[src/rtl/icarus_pkg.sv]
// Shared types and constants for the branch redirect path: FSM state encoding,
// default address width and the word-alignment mask applied to redirect targets.
package icarus_pkg;

  localparam int ADDR_W = 32;

  // Low address bits that must be zero for a word-aligned instruction fetch.
  localparam logic [1:0] WORD_ALIGN_MASK = 2'b11;

  typedef enum logic {
    IDLE     = 1'b0,
    REDIRECT = 1'b1
  } redirect_state_e;

  function automatic logic is_misaligned(input logic [1:0] lsbs);
    return |(lsbs & WORD_ALIGN_MASK);
  endfunction

endpackage

[src/rtl/sat_counter.sv]
// Saturating up-counter: increments on inc, sticks at all-ones, async-reset to 0.
module sat_counter #(
  parameter int CNT_W = 16
) (
  input  logic             clk,
  input  logic             rst_n,
  input  logic             inc,
  output logic [CNT_W-1:0] count
);

  logic [CNT_W-1:0] count_d;
  logic [CNT_W-1:0] count_q;

  // Next count, holding once every bit is set.
  always_comb begin
    count_d = count_q;
    if (inc && (count_q != {CNT_W{1'b1}})) begin
      count_d = count_q + {{(CNT_W-1){1'b0}}, 1'b1};
    end else begin
      count_d = count_q;
    end
  end

  // Counter register.
  always_ff @(posedge clk or negedge rst_n) begin
    if (!rst_n) begin
      count_q <= {CNT_W{1'b0}};
    end else begin
      count_q <= count_d;
    end
  end

  assign count = count_q;

endmodule

[src/rtl/branch_redirect_unit.sv]
// ID-stage branch/jump redirect: registers a PC redirect for fetch with valid/ready,
// flush and misalign pulses. Optional BRANCH_STATS_EN adds branch/taken counters.
module branch_redirect_unit
  import icarus_pkg::*;
#(
  parameter int WIDTH      = ADDR_W,
  parameter bit DELAY_SLOT = 1'b1,
  parameter int CNT_W      = 16
) (
  input  logic             Clock,
  input  logic             Reset,
  input  logic             BranchValid,
  input  logic             CmpResult,
  input  logic [WIDTH-1:0] BranchTarget,
  input  logic             JumpValid,
  input  logic [WIDTH-1:0] JumpTarget,
  input  logic             Stall,
  input  logic             PcReady,
  output logic             RedirectValid,
  output logic [WIDTH-1:0] RedirectPC,
  output logic             FlushIFID,
  output logic             Busy,
  output logic             Misalign
`ifdef BRANCH_STATS_EN
  ,
  output logic [CNT_W-1:0] BranchCount,
  output logic [CNT_W-1:0] TakenCount
`endif
);

  redirect_state_e  state_d, state_q;
  logic             valid_d, valid_q;
  logic [WIDTH-1:0] pc_d, pc_q;
  logic             flush_d, flush_q;
  logic             misalign_d, misalign_q;
  logic             accept_s;
  logic [WIDTH-1:0] target_s;

  // Jumps are always taken and win over a simultaneous conditional branch.
  assign accept_s = !Stall && (JumpValid || (BranchValid && CmpResult));
  assign target_s = JumpValid ? JumpTarget : BranchTarget;

  // Next-state and next-output computation for the redirect FSM.
  always_comb begin
    state_d    = state_q;
    valid_d    = valid_q;
    pc_d       = pc_q;
    flush_d    = 1'b0;
    misalign_d = 1'b0;
    case (state_q)
      IDLE: begin
        if (accept_s) begin
          state_d    = REDIRECT;
          valid_d    = 1'b1;
          pc_d       = target_s & ~{{(WIDTH-2){1'b0}}, WORD_ALIGN_MASK};
          flush_d    = ~DELAY_SLOT;
          misalign_d = is_misaligned(target_s[1:0]);
        end else begin
          state_d = IDLE;
        end
      end
      REDIRECT: begin
        // ID is held by Busy here, so incoming branch/jump requests are not lost.
        if (PcReady) begin
          state_d = IDLE;
          valid_d = 1'b0;
        end else begin
          state_d = REDIRECT;
        end
      end
      default: begin
        state_d = IDLE;
        valid_d = 1'b0;
      end
    endcase
  end

  // FSM state and registered outputs.
  always_ff @(posedge Clock or negedge Reset) begin
    if (!Reset) begin
      state_q    <= IDLE;
      valid_q    <= 1'b0;
      pc_q       <= {WIDTH{1'b0}};
      flush_q    <= 1'b0;
      misalign_q <= 1'b0;
    end else begin
      state_q    <= state_d;
      valid_q    <= valid_d;
      pc_q       <= pc_d;
      flush_q    <= flush_d;
      misalign_q <= misalign_d;
    end
  end

  assign RedirectValid = valid_q;
  assign RedirectPC    = pc_q;
  assign FlushIFID     = flush_q;
  assign Misalign      = misalign_q;
  assign Busy          = (state_q != IDLE);

`ifdef BRANCH_STATS_EN
  logic branch_inc_s;
  logic taken_inc_s;

  // A branch paired with a jump is seen but not taken: the jump wins.
  assign branch_inc_s = (state_q == IDLE) && !Stall && BranchValid;
  assign taken_inc_s  = branch_inc_s && CmpResult && !JumpValid;

  sat_counter #(.CNT_W(CNT_W)) u_branch_cnt (
    .clk   (Clock),
    .rst_n (Reset),
    .inc   (branch_inc_s),
    .count (BranchCount)
  );

  sat_counter #(.CNT_W(CNT_W)) u_taken_cnt (
    .clk   (Clock),
    .rst_n (Reset),
    .inc   (taken_inc_s),
    .count (TakenCount)
  );
`endif

endmodule

[config.mk]
export PLATFORM = asap7
export DESIGN_NAME = branch_redirect_unit
export DESIGN_NICKNAME = d
export VERILOG_FILES = /design/src/rtl/icarus_pkg.sv /design/src/rtl/sat_counter.sv /design/src/rtl/branch_redirect_unit.sv
export SDC_FILE = /design/constraint.sdc
export NUM_CORES = 1
export LEC_CHECK = 0
export BUFFER_PORTS_ARGS = -buffer_cell BUFx4_ASAP7_75t_R
export CORE_MARGIN = 1
export CORE_UTILIZATION = 30
export CORNER = WC
export CTS_CLUSTER_DIAMETER = 10
export CTS_CLUSTER_SIZE = 8
export DETAILED_ROUTE_END_ITERATION = 16
export PLACE_DENSITY = 0.62
export SKIP_LAST_GASP = 1
export SYNTH_ARGS = -nofsm -noshare
export SYNTH_HDL_FRONTEND = slang
export SYNTH_HIERARCHICAL = 1
export SYNTH_MINIMUM_KEEP_SIZE = 0
export SYNTH_SLANG_ARGS = --single-unit
[constraint.sdc]
# times in ps, capacitances in fF
create_clock -name Clock -period 390 [get_ports Clock]
set_input_delay 39 -clock Clock [delete_from_list [all_inputs] [get_ports Clock]]
set_output_delay 39 -clock Clock [all_outputs]
set_load 1 [all_outputs]
[asap7_excerpts/config.mk]
# From asap7/config.mk (excerpt)
# A value set with ?= is a default, which the design's own settings replace.
export DONT_USE_CELLS          = *x1p*_ASAP7* *xp*_ASAP7*
export DONT_USE_CELLS          += SDF* ICG*
export MIN_ROUTING_LAYER       ?= M2
export MIN_CLK_ROUTING_LAYER   ?= M4
export MAX_ROUTING_LAYER       ?= M7
[asap7_excerpts/tech.lef]
# From asap7/lef/asap7_tech_1x_201209.lef (excerpt)
LAYER M2
  TYPE ROUTING ;
  DIRECTION HORIZONTAL ;
  WIDTH 0.018 ;
  PITCH 0.045 0.036 ;
END M2
LAYER M3
  TYPE ROUTING ;
  DIRECTION VERTICAL ;
  PITCH 0.036 ;
  WIDTH 0.018 ;
END M3
LAYER M4
  TYPE ROUTING ;
  DIRECTION HORIZONTAL ;
  PITCH 0.048 ;
  WIDTH 0.024 ;
END M4
LAYER M5
  TYPE ROUTING ;
  DIRECTION VERTICAL ;
  PITCH 0.048 ;
  WIDTH 0.024 ;
END M5
LAYER M6
  TYPE ROUTING ;
  DIRECTION HORIZONTAL ;
  PITCH 0.064 ;
  WIDTH 0.032 ;
END M6
LAYER M7
  TYPE ROUTING ;
  DIRECTION VERTICAL ;
  PITCH 0.064 ;
  WIDTH 0.032 ;
  TYPE ROUTING ;
  DIRECTION VERTICAL ;
END M7
# From asap7/lef/asap7sc7p5t_28_R_1x_220121a.lef (excerpt)
SITE asap7sc7p5t
  CLASS CORE ;
  SIZE 0.054 BY 0.270 ;
END asap7sc7p5t
[asap7_excerpts/setRC.tcl]
# From asap7/setRC.tcl (excerpt)
# kohm/um and fF/um, for estimates until the routed wires are extracted.
set_layer_rc -layer M2 -resistance 4.62311E-02 -capacitance 1.84542E-01
set_layer_rc -layer M3 -resistance 3.63251E-02 -capacitance 1.53955E-01
set_layer_rc -layer M4 -resistance 2.03083E-02 -capacitance 1.89434E-01
set_layer_rc -layer M5 -resistance 1.93005E-02 -capacitance 1.71593E-01
set_layer_rc -layer M6 -resistance 1.18619E-02 -capacitance 1.76146E-01
set_layer_rc -layer M7 -resistance 1.25311E-02 -capacitance 1.47030E-01
set_wire_rc -signal -resistance 3.23151E-02 -capacitance 1.73323E-01
set_wire_rc -clock -resistance 5.13971E-02 -capacitance 1.44549E-01
[asap7_excerpts/cells.lib]
/* Parts of the Liberty data used for synthesis and timing (excerpt, values as in the source).
   Cells: for some kinds of gate, the type with the most instances after synthesis of run 1. It also
   covers part of the worst setup path after synthesis of run 1. Some of that path's arcs have their
   delay table, with only the index points near the path's slews and loads. Where several tables fit
   an arc's edges, the slowest sets its delay; tables that set no delay on this path are left out.
   Further tables are examples, with their first few index points only. All files have the units and
   conditions of the first. Everything else is left out. */
/* asap7/lib/NLDM/asap7sc7p5t_AO_RVT_SS_nldm_211120.lib.gz */
library (asap7sc7p5t_AO_RVT_SS_nldm_211120) {
  delay_model : table_lookup;
  capacitive_load_unit (1,ff);
  leakage_power_unit : "1pW";
  time_unit : "1ps";
  voltage_unit : "1V";
  nom_temperature : 100;
  nom_voltage : 0.63;
  operating_conditions (PVT_0P63V_100C) {
    process : 1;
    temperature : 100;
    voltage : 0.63;
  }
  lu_table_template (delay_template_7x7_x1) {
    variable_1 : input_net_transition;
    variable_2 : total_output_net_capacitance;
  }
  cell (AO21x1_ASAP7_75t_R) {
    area : 0.08748;
    leakage_power () {
      value : 1595.57;
    }
    pin (Y) {
      direction : output;
      function : "(A1 * A2) + (B)";
    }
    pin (A1) {
      direction : input;
      capacitance : 0.514506;
      rise_capacitance : 0.514506;
      fall_capacitance : 0.50706;
    }
    pin (A2) {
      direction : input;
      capacitance : 0.528252;
      rise_capacitance : 0.528014;
      fall_capacitance : 0.528252;
    }
    pin (B) {
      direction : input;
      capacitance : 0.529141;
      rise_capacitance : 0.525341;
      fall_capacitance : 0.529141;
    }
  }
  cell (AO31x2_ASAP7_75t_R) {
    area : 0.23328;
    pin (Y) {
      direction : output;
      function : "(A1 * A2 * A3) + (B)";
      timing () {
        related_pin : "A1";
        timing_sense : positive_unate;
        timing_type : combinational;
        cell_rise (delay_template_7x7_x1) {
          index_1 ("40, 80");
          index_2 ("1.44, 2.88");
          values ( \
            "40.0748, 45.8327", \
            "48.9827, 54.8995" \
          );
        }
      }
    }
    pin (A1) {
      direction : input;
      capacitance : 1.02485;
      rise_capacitance : 1.01623;
      fall_capacitance : 1.02485;
    }
    pin (A2) {
      direction : input;
      capacitance : 0.952211;
      rise_capacitance : 0.952211;
      fall_capacitance : 0.949866;
    }
    pin (A3) {
      direction : input;
      capacitance : 0.942882;
      rise_capacitance : 0.942882;
      fall_capacitance : 0.938257;
    }
    pin (B) {
      direction : input;
      capacitance : 0.85922;
      rise_capacitance : 0.85922;
      fall_capacitance : 0.8588;
    }
  }
}
/* asap7/lib/NLDM/asap7sc7p5t_INVBUF_RVT_SS_nldm_220122.lib.gz */
library (asap7sc7p5t_INVBUF_RVT_SS_nldm_211120) {
  lu_table_template (delay_template_7x7_x1) {
    variable_1 : input_net_transition;
    variable_2 : total_output_net_capacitance;
  }
  cell (BUFx2_ASAP7_75t_R) {
    area : 0.0729;
    pin (Y) {
      direction : output;
      function : "A";
      timing () {
        related_pin : "A";
        timing_sense : positive_unate;
        timing_type : combinational;
        cell_rise (delay_template_7x7_x1) {
          index_1 ("10, 20, 40");
          index_2 ("5.76, 11.52");
          values ( \
            "41.1868, 59.9505", \
            "44.8399, 63.53", \
            "51.6744, 70.2806" \
          );
        }
      }
    }
    pin (A) {
      direction : input;
      capacitance : 0.5065;
      rise_capacitance : 0.5065;
      fall_capacitance : 0.506375;
    }
  }
  cell (BUFx3_ASAP7_75t_R) {
    area : 0.08748;
    pin (Y) {
      direction : output;
      function : "A";
      timing () {
        related_pin : "A";
        timing_sense : positive_unate;
        timing_type : combinational;
        cell_rise (delay_template_7x7_x1) {
          index_1 ("20, 40");
          index_2 ("5.76, 11.52");
          values ( \
            "37.5719, 50.2205", \
            "44.2903, 56.9299" \
          );
        }
      }
    }
    pin (A) {
      direction : input;
      capacitance : 0.587707;
      rise_capacitance : 0.587656;
      fall_capacitance : 0.587707;
    }
  }
  cell (INVx1_ASAP7_75t_R) {
    area : 0.04374;
    leakage_power () {
      value : 707.158;
    }
    pin (Y) {
      direction : output;
      function : "!A";
    }
    pin (A) {
      direction : input;
      capacitance : 0.578766;
      rise_capacitance : 0.578766;
      fall_capacitance : 0.578112;
    }
  }
}
/* asap7/lib/NLDM/asap7sc7p5t_OA_RVT_SS_nldm_211120.lib.gz */
library (asap7sc7p5t_OA_RVT_SS_nldm_211120) {
  lu_table_template (delay_template_7x7_x1) {
    variable_1 : input_net_transition;
    variable_2 : total_output_net_capacitance;
  }
  cell (OA21x2_ASAP7_75t_R) {
    area : 0.10206;
    leakage_power () {
      value : 2495.68;
    }
    pin (Y) {
      direction : output;
      function : "(A1 * B) + (A2 * B)";
      timing () {
        related_pin : "B";
        timing_sense : positive_unate;
        timing_type : combinational;
        when : "(A1 * !A2)";
        cell_rise (delay_template_7x7_x1) {
          index_1 ("10, 20");
          index_2 ("1.44, 2.88");
          values ( \
            "32.7354, 38.5181", \
            "35.238, 41.0318" \
          );
        }
      }
    }
    pin (A1) {
      direction : input;
      capacitance : 0.513005;
      rise_capacitance : 0.508331;
      fall_capacitance : 0.513005;
    }
    pin (A2) {
      direction : input;
      capacitance : 0.542924;
      rise_capacitance : 0.542924;
      fall_capacitance : 0.542145;
    }
    pin (B) {
      direction : input;
      capacitance : 0.531608;
      rise_capacitance : 0.531608;
      fall_capacitance : 0.525547;
    }
  }
}
/* asap7/lib/NLDM/asap7sc7p5t_SEQ_RVT_SS_nldm_220123.lib */
library (asap7sc7p5t_SEQ_RVT_SS_nldm_220123) {
  lu_table_template (delay_template_7x7) {
    variable_1 : input_net_transition;
    variable_2 : total_output_net_capacitance;
  }
  power_lut_template (passive_power_template_7x1) {
    variable_1 : input_transition_time;
  }
  cell (DFFASRHQNx1_ASAP7_75t_R) {
    area : 0.37908;
    leakage_power () {
      value : 4004.39;
    }
    pin (QN) {
      direction : output;
      function : "IQN";
      timing () {
        related_pin : "CLK";
        timing_sense : non_unate;
        timing_type : rising_edge;
        cell_rise (delay_template_7x7) {
          index_1 ("5, 10");
          index_2 ("0.72, 1.44, 2.88");
          values ( \
            "75.4111, 83.5419, 97.0244", \
            "77.2531, 85.3986, 98.8772" \
          );
        }
      }
    }
    pin (CLK) {
      direction : input;
      capacitance : 0.433982;
      rise_capacitance : 0.433982;
      fall_capacitance : 0.433396;
      internal_power () {
        when : "(!D * !RESETN * !SETN * !QN)";
        rise_power (passive_power_template_7x1) {
          index_1 ("5, 10");
          values ( \
            "0.212268, 0.210696" \
          );
        }
      }
    }
    pin (D) {
      direction : input;
      capacitance : 0.527811;
      rise_capacitance : 0.527811;
      fall_capacitance : 0.521693;
    }
    pin (RESETN) {
      direction : input;
      capacitance : 0.704025;
      rise_capacitance : 0.704025;
      fall_capacitance : 0.701066;
    }
    pin (SETN) {
      direction : input;
      capacitance : 1.02641;
      rise_capacitance : 1.02641;
      fall_capacitance : 1.0259;
    }
    ff (IQN,IQNN) {
      clear : "!SETN";
      clocked_on : "CLK";
      next_state : "!D";
      preset : "!RESETN";
    }
  }
}
---- The excerpt's cells in the synthesized netlist of run 1 ----
instances and area
  cell              count  area (um^2)
  INVx1             34     1.487
  DFFASRHQNx1       33     12.510
  AO21x1            32     2.799
  AO31x2            30     6.998
  OA21x2            30     3.062
  BUFx2             15     1.094
  BUFx3             2      0.175
  other types (11)  45     4.374
  all cells         221    32.499

---- Cell delays on the worst setup path before layout of run 1 ----
Ideal clock, no wire load.
launch
  kind .................................... register -> register
  launch clock arrival .................... 0.0 ps
arcs
  cell         timing arc  edge in and out  input slew (ps)  load capacitance (fF)  arc delay (ps)
  DFFASRHQNx1  CLK->QN     rise->rise       0.0              0.59                   72.1
  BUFx3        A->Y        rise->rise       27.8             6.59                   42.0
  BUFx2        A->Y        rise->rise       37.4             10.16                  65.0
  AO31x2       A1->Y       rise->rise       77.2             0.53                   44.6
  OA21x2       B->Y        rise->rise       14.8             0.53                   30.3
at the end point
  arrival time ............................ 254.0 ps
  data required time ...................... 356.0 ps
  setup slack ............................. 102.0 ps

==> results of run 1 <==
[power breakdown]
| group | total [uW] | internal (uW) | switching [uW] |
|---|---|---|---|
| combinational | 140 | 85.2 | 54.1 |
| sequential | 103 | 96.9 | 5.49 |
| clock | 43.3 | 18.9 | 24.4 |
[registers in the layout (all words and copies together) (netlist names)]
signal	flops
RedirectPC	30
Busy	1
Misalign	1
RedirectValid	1
[cells in the final DEF (no fill, tap or decap), drive strengths merged]
master / netlist / final
AND2: 30 / 30
TIELO: 1 / 3
OA21: 30 / 30
DFFASRHQN: 33 / 33
OR3: 2 / 2
BUF: 23 / 122
INV: 35 / 35
NAND2: 1 / 1
AO31: 30 / 30
AND5: 1 / 1
AO21: 32 / 32
TIEHI: 1 / 33
OAI21: 1 / 1
NAND3: 1 / 1
[worst min-delay path by stage]
stage                                            end  startpoint  slack (ps)
final                     RedirectPC[26]$_DFFE_PN0P_       Reset          21
after CTS                 RedirectPC[26]$_DFFE_PN0P_       Reset         0.2
after global placement                Busy$_DFF_PN0_     PcReady          65
after detailed placement              Busy$_DFF_PN0_     PcReady          66
after global routing       RedirectValid$_DFFE_PN0P_     PcReady          16
after floorplan                       Busy$_DFF_PN0_       Reset          11
[area by class of cell]
type                       instances  area share
multi-input combinational        128       0.351
sequential                        33       0.270
timing repair buffer             115       0.250
inverter                          35      0.0336
clock buffer                       7      0.0132
tie                               36      0.0340
tap                               76      0.0478
[worst min-delay path, cell delays in order]
cell	delay [ps]
BUFx2	19
BUFx2	23
BUFx4	71
[metal layers]
metal  up-vias  GRT usage  part of all wire
M1         959          -                 -
M2        1308      0.136              0.38
M3         150      0.117              0.44
M4          64     0.0347              0.12
M5           0     0.0201             0.059
M6           0          0                 0
M7           -          0                 0
[cells by family after synthesis]
group / after synthesis / synth area share
other: 2 / 0.00269
buffers and inverters: 58 / 0.112
DFF: 33 / 0.385
AOI/OAI and AO/OA: 93 / 0.399
and+or+nand+nor: 35 / 0.101
[metrics by stage]
step / power (uW) / hold slack [ps] / cell area (um2)
finish: 286 / 21.2 / 46.4
CTS: 288 / 0.195 / 46.2
global route: 297 / 16.0 / 46.4
floorplan: 190 / 10.8 / 34.0
global placement: 243 / 65.2 / 45.4
detailed placement: 245 / 65.5 / 45.4
[what timing repair did]
item | CTS | global route
resized for setup | 2 | 1
hold buffers | 3 | 1
setup buffers | 0 | 1
endpoints found under the setup margin | 1 | 1
endpoints found under the hold margin | 35 | 18
==> impl_metrics.yaml, run 1 <==
worst_setup_path:
  crit_arrival_ps: 309
  crit_slowest_cell: "DFFASRHQNx1"
  reg2reg_from: "Busy$_DFF_PN0_"
  path_class: "reg -> out"
  crit_family: "buffers and inverters"
  reg2reg_depth: 4
  crit_path_end_kind: "output port"
  crit_end: "Busy"
  worst-path-buf-inv: 3
  cp-startpoint: "Busy$_DFF_PN0_"
  r2r-end: "RedirectPC[28]$_DFFE_PN0P_"
  critical_path_depth: 3
  worstPathMaxFanout: 18
  startpoint_type: "flip-flop"
  cp_cell_sequence: "BUFx5, INVx1, BUFx4"
  r2r_setup_slack_ps: 55
  required_ps: 351
  max_stage_delay_ps: 100
die:
  io_pins: 107
  core_um2: 106
  row_count: 38
  die_x_um: 12.4
  fp.dieArea_um2: 154
  die_y_um: 12.4
  initial_utilization: 0.306
placed_design:
  dp_slack_ps: 36.8
  numPortBuffers: 103
  gp_congestion: 0.517
  dp_hpwl_um: 596
  dpl.cell_count: 418
logic_synthesis:
  syn_inst: 221
  async_flop_share: 1.00
  syn_area_per_cell_um2: 0.147
  yosysUniqueCellTypes: 18
  ys_warn_count: 32
  synth_area_leaders: "DFFASRHQNx1, AO31x2, OA21x2"
  synth.most_common_cell: "INVx1"
  synth-seq-cells: 33
  synth_seq_area_share: 0.385
  ys.flop_type: "DFFASRHQNx1"
  syn-cell-area_um2: 32.5
  synthTopCellsByCount: "INVx1, DFFASRHQNx1, AO21x1"
  synth_top_area_frac: 0.385
  synth_top_area_cell: "DFFASRHQNx1"
timing:
  setup_violations: 0
  fin_tns_setup_ps: 0
  rsz0062_at_grt: "no"
  period_share: 0.892
  drv_slew: 0
  worst_slack_ps: 42.0
  hold_viol: 0
  fin_crit_ps: 348
  fmax_ghz: 2.87
  relSlewSlack: 0.389
  fin_skew_ps: 5.37
  worst_pin_slew_ps: 196
grt:
  grt_max_degree: 34
  track_usage: 0.0623
  grt_pass1_vias: 2522
  grt-ovfl-total: 0
  grt_pass1_wl_um: 1210
clock_network:
  worstSkewPairLatency_ps: 73
  clock_path_buffers: 2
  clock-sinks: 33
  cts_made_buffers: 5
  cts_root_buf: "BUFx2"
  htreeDepth: 2
  clk_pin_slew_ps: 48
  cts_tree: "built"
min_path:
  hp-class: "in -> async"
detailed_routing:
  drtPass1Iterations: 2
  drt_iter0_markers: 24
  wl_per_cell_um: 1.80
  wirelength_um: 774
  wl_m2_um: 297
  postRouteAntennaNets: 0
  avgViaCountPerCell: 5.77
  wl_m4_um: 91
  vias: 2481
  route.detailed.drc: 0
  wl_m3_um: 339
layout:
  nNetsFinal: 425
  fillers: 540
  multi_input_area_um2: 16.3
  finalNonFillerCells: 430
  n_antenna_cell: 0
  synthToLayoutAreaGrowth_pct: 42.7
  layout-drive-gt1-share: 0.610
  ff_latch_area_um2: 12.5
  final_core_util: 0.436
run:
  drv_cap: 0
power_and_ir_drop:
  leakage_uw: 0.462
  ir_worst_vdd_v: 0.00249
  power_density_mw_per_mm2: 6160
run_status:
  status: "finished, final reports clean"
No activity file was read; power rests on OpenSTA's default activity.
==> inputs of run 2 (changes only) <==
Settings changed: CORE_UTILIZATION 30 to 50, PLACE_DENSITY 0.62 to 0.89.
==> impl_metrics.yaml, run 2 (same netlist as run 1, synthesis figures left out) <==
run_status:
  violations: "hold timing"
  status: "complete, but fails checks"
worst_setup_path:
  required_ps: 437
  cp_cell_sequence: "NAND3x2, OA21x2"
  crit_family: "flip-flops"
  crit_path_end_kind: "flip-flop"
  worstPathMaxFanout: 32
  reg2reg_depth: 2
  critical_path_depth: 2
  crit_end: "RedirectPC[9]$_DFFE_PN0P_"
  startpoint_type: "flip-flop"
  path_class: "reg -> reg"
  reg2reg_from: "Busy$_DFF_PN0_"
  crit_slowest_cell: "DFFASRHQNx1"
  cp-startpoint: "Busy$_DFF_PN0_"
  max_stage_delay_ps: 136
  r2r_setup_slack_ps: 42
  crit_arrival_ps: 396
  worst-path-buf-inv: 0
  r2r-end: "RedirectPC[9]$_DFFE_PN0P_"
timing:
  whs_ps: -1.85
  drv_slew: 0
  rsz0062_at_grt: "no"
  hold_viol: 4
  fin_skew_ps: 5.92
  worst_slack_ps: 41.5
  worst_pin_slew_ps: 191
  fin_crit_ps: 348
  period_share: 0.893
  fmax_ghz: 2.87
  fin_tns_setup_ps: 0
  setup_violations: 0
  relSlewSlack: 0.403
grt:
  grt_pass1_wl_um: 1190
  grt_pass1_vias: 2525
  grt_max_degree: 34
  grt-ovfl-total: 0
  track_usage: 0.0933
layout:
  final_cell_mix: "BUFx4, INVx1, DFFASRHQNx1, TIEHIx1, AO21x1"
  nNetsFinal: 424
  final_common_cell: "BUFx4"
  finalNonFillerCells: 411
  final_core_util: 0.729
  layout-drive-gt1-share: 0.606
  largest_reg_flops: 30
  synthToLayoutAreaGrowth_pct: 40.4
  n_antenna_cell: 0
power_and_ir_drop:
  leakage_uw: 0.457
  power_density_mw_per_mm2: 6280
  finalPower_uw: 286
  ir_worst_vdd_v: 0.00199
clock_network:
  htreeDepth: 2
  cts_made_buffers: 5
  cts_root_buf: "BUFx2"
  cts_setup_buffers: 0
  clock-sinks: 33
  cts_resized: 0
  cts_tree: "built"
  clock_path_buffers: 2
  clk_pin_slew_ps: 44
  worstSkewPairLatency_ps: 74
die:
  die_x_um: 10.1
  core_um2: 62.6
  initial_utilization: 0.519
  fp.dieArea_um2: 101
  die_y_um: 10.1
  row_count: 29
  io_pins: 107
min_path:
  hp-class: "in -> async"
detailed_routing:
  wirelength_um: 754
  vias: 2515
  drt_iter0_markers: 40
  avgViaCountPerCell: 6.12
  wl_per_cell_um: 1.83
  postRouteAntennaNets: 0
  route.detailed.drc: 0
  drtPass1Iterations: 4
placed_design:
  dpl.cell_count: 401
  dp_hpwl_um: 591
  numPortBuffers: 103
  dp_slack_ps: 44.2
  gp_congestion: 0.551
run:
  drv_cap: 0
run 2: power breakdown:
part           internal (uW)  switching (uW)
sequential              96.9            6.50
combinational           84.6            54.6
clock                   18.9            24.4
run 2: per-layer routing:
| metal | global-route usage | routed length (um) | vias to the layer above | share of wire |
|---|---|---|---|---|
| M6 | 0 | 0 | 0 | 0 |
| M5 | 0.0338 | 45 | 0 | 0.060 |
| M2 | 0.198 | 257 | 1312 | 0.34 |
| M1 | - | - | 957 | - |
| M3 | 0.179 | 356 | 186 | 0.47 |
| M7 | 0 | 0 | - | 0 |
| M4 | 0.0479 | 95 | 60 | 0.13 |
run 2: cell type report:
cell class | instances | area (um2)
inverters | 35 | 1.55
clock buffers | 7 | 0.612
well taps | 58 | 1.69
fillers | 320 | 17.0
multi-input cells | 128 | 16.3
repair buffers | 114 | 11.4
flip-flops and latches | 33 | 12.5
tie cells | 36 | 1.57
run 2: worst min path at each step:
stage / start / endpoint / slack [ps] / cells after the start
floorplan: Reset / Busy$_DFF_PN0_ / 11 / 0
global placement: PcReady / Busy$_DFF_PN0_ / 66 / 2
detailed placement: PcReady / Busy$_DFF_PN0_ / 65 / 2
CTS: Reset / RedirectValid$_DFFE_PN0P_ / 2 / 2
global route: Reset / RedirectValid$_DFFE_PN0P_ / 0.3 / 2
finish: Reset / RedirectValid$_DFFE_PN0P_ / -2 / 2
run 2: timing repair:
action / in CTS / in global routing
hold buffers: 3 / 0
setup endpoints to repair: 0 / 0
endpoints found under the hold margin: 34 / 0
run 2: through the flow:
step,cell area (um2),hold WS [ps]
4_1_cts,45.6,1.55
3_3_place_gp,44.8,65.7
6_report,45.6,-1.85
5_1_grt,45.6,0.294
2_1_floorplan,34.0,10.8
3_5_place_dp,44.8,65.1
==> inputs of run 3 (changes only) <==
Settings changed: CORE_UTILIZATION 50 to 45, PLACE_DENSITY 0.89 to 0.86.
Clock period 390 ps to 290 ps, I/O delays scaled along.
==> impl_metrics.yaml, run 3 (same netlist as run 1, synthesis figures left out) <==
run_status:
  status: "finished, final reports clean"
clock_network:
  htreeDepth: 2
  clock_path_buffers: 2
  worstSkewPairLatency_ps: 73
  cts_tree: "built"
  cts_root_buf: "BUFx2"
  clock-sinks: 33
  clk_pin_slew_ps: 44
  cts_made_buffers: 5
layout:
  synthToLayoutAreaGrowth_pct: 45.8
  largest_reg_flops: 30
  n_antenna_cell: 0
  nNetsFinal: 435
  final_cell_mix: "BUFx4, DFFASRHQNx1, TIEHIx1, INVx1, AO21x1"
  layout-drive-gt1-share: 0.622
  final_common_cell: "BUFx4"
power_and_ir_drop:
  leakage_uw: 0.490
  ir_worst_vdd_v: 0.00233
  power_density_mw_per_mm2: 8580
  p_switching_uw: 117
  clkPwrFrac: 0.182
  swShare: 0.289
  p_int_uw: 289
  pwr-share-comb: 0.479
  seqPwrFrac: 0.339
detailed_routing:
  drt_iter0_markers: 33
  postRouteAntennaNets: 0
  route.detailed.drc: 0
  avgViaCountPerCell: 5.90
  vias: 2520
  wirelength_um: 725
  drtPass1Iterations: 3
  wl_per_cell_um: 1.70
placed_design:
  dp_slack_ps: -1.87
  numPortBuffers: 103
  gp_congestion: 0.535
  dp_hpwl_um: 597
die:
  core_um2: 70.5
  row_count: 31
  initial_utilization: 0.461
  fp.dieArea_um2: 110
  die_y_um: 10.5
  die_x_um: 10.5
  io_pins: 107
min_path:
  min_from: "PcReady"
  hp-class: "in -> reg"
worst_setup_path:
  cp-startpoint: "Busy$_DFF_PN0_"
  path_class: "reg -> reg"
  crit_arrival_ps: 336
  startpoint_type: "flip-flop"
  crit_path_end_kind: "flip-flop"
  required_ps: 341
  worstPathMaxFanout: 17
  reg2reg_from: "Busy$_DFF_PN0_"
  cp_cell_sequence: "BUFx3, NAND3x2, BUFx6f, OA21x2"
  max_stage_delay_ps: 108
  crit_slowest_cell: "DFFASRHQNx1"
run:
  drv_cap: 0
timing:
  worst_pin_slew_ps: 222
  setup_violations: 0
  period_share: 0.983
  rsz0062_at_grt: "yes"
  fmax_ghz: 3.51
  fin_skew_ps: 3.59
  worst_slack_ps: 4.87
  drv_slew: 0
  fin_crit_ps: 285
  relSlewSlack: 0.306
  fin_tns_setup_ps: 0
  hold_viol: 0
grt:
  grt_max_degree: 34
  grt_pass1_wl_um: 1160
  track_usage: 0.0826
  grt-ovfl-total: 0
  grt_pass1_vias: 2561
==> run 3: repair_timing <==
action	4_1_cts	5_1_grt
resized for setup	4	6
endpoints found under the hold margin	35	0
setup buffers	2	2
hold buffers	4	0
setup endpoints to repair	16	31
==> run 3: critical path: cells and delay by family (launching register included) <==
family	cells	cell delay, ps
buf+inv	2	89
simple gates	1	25
flops	1	108
compound gates	1	37
==> run 3: metrics by stage <==
step | cells | instance area (um2) | power [uW] | hold WS [ps] | utilization
after floorplan | 255 | 34.0 | 256 | 0.752 | -
after global placement | 411 | 45.8 | 329 | 55.6 | 0.649
after detailed placement | 411 | 45.8 | 332 | 56.1 | 0.649
after CTS | 425 | 47.1 | 407 | 11.7 | 0.669
after global routing | 427 | 47.4 | 420 | 9.38 | 0.672
final | 427 | 47.4 | 407 | 13.5 | 0.672
==> run 3: area by class of cell <==
| cell class | count | area, um2 |
|---|---|---|
| fillers | 350 | 23.1 |
| inverters | 35 | 1.57 |
| well taps | 62 | 1.81 |
| multi-input cells | 128 | 16.3 |
| tie cells | 36 | 1.57 |
| clock buffers | 8 | 0.846 |
| repair buffers | 125 | 12.8 |
| flip-flops and latches | 33 | 12.5 |
==> run 3: metal layers <==
layer | wire length (um) | GRT usage
M2 | 255 | 0.169
M3 | 329 | 0.158
M7 | 0 | 0
M4 | 96 | 0.0478
M6 | 0 | 0
M5 | 44 | 0.0314
==> run 3: worst paths after layout <==
path	slack [ps]	cells after the start	endpoint
max	5	4	RedirectPC[22]$_DFFE_PN0P_
min	14	4	RedirectValid$_DFFE_PN0P_
min in group asynchronous	39	3	RedirectPC[24]$_DFFE_PN0P_
max reg2reg	5	4	RedirectPC[22]$_DFFE_PN0P_
max in group asynchronous	192	3	Busy$_DFF_PN0_
min reg2reg	101	2	RedirectValid$_DFFE_PN0P_
==> run 3: power by group through the flow <==
stage,Combinational [uW],Clock [uW],Sequential (uW)
detailed placement,191,0,142
global placement,188,0,141
global route,204,77.0,139
CTS,195,74.4,138
floorplan,116,0,140
finish,195,74.1,138
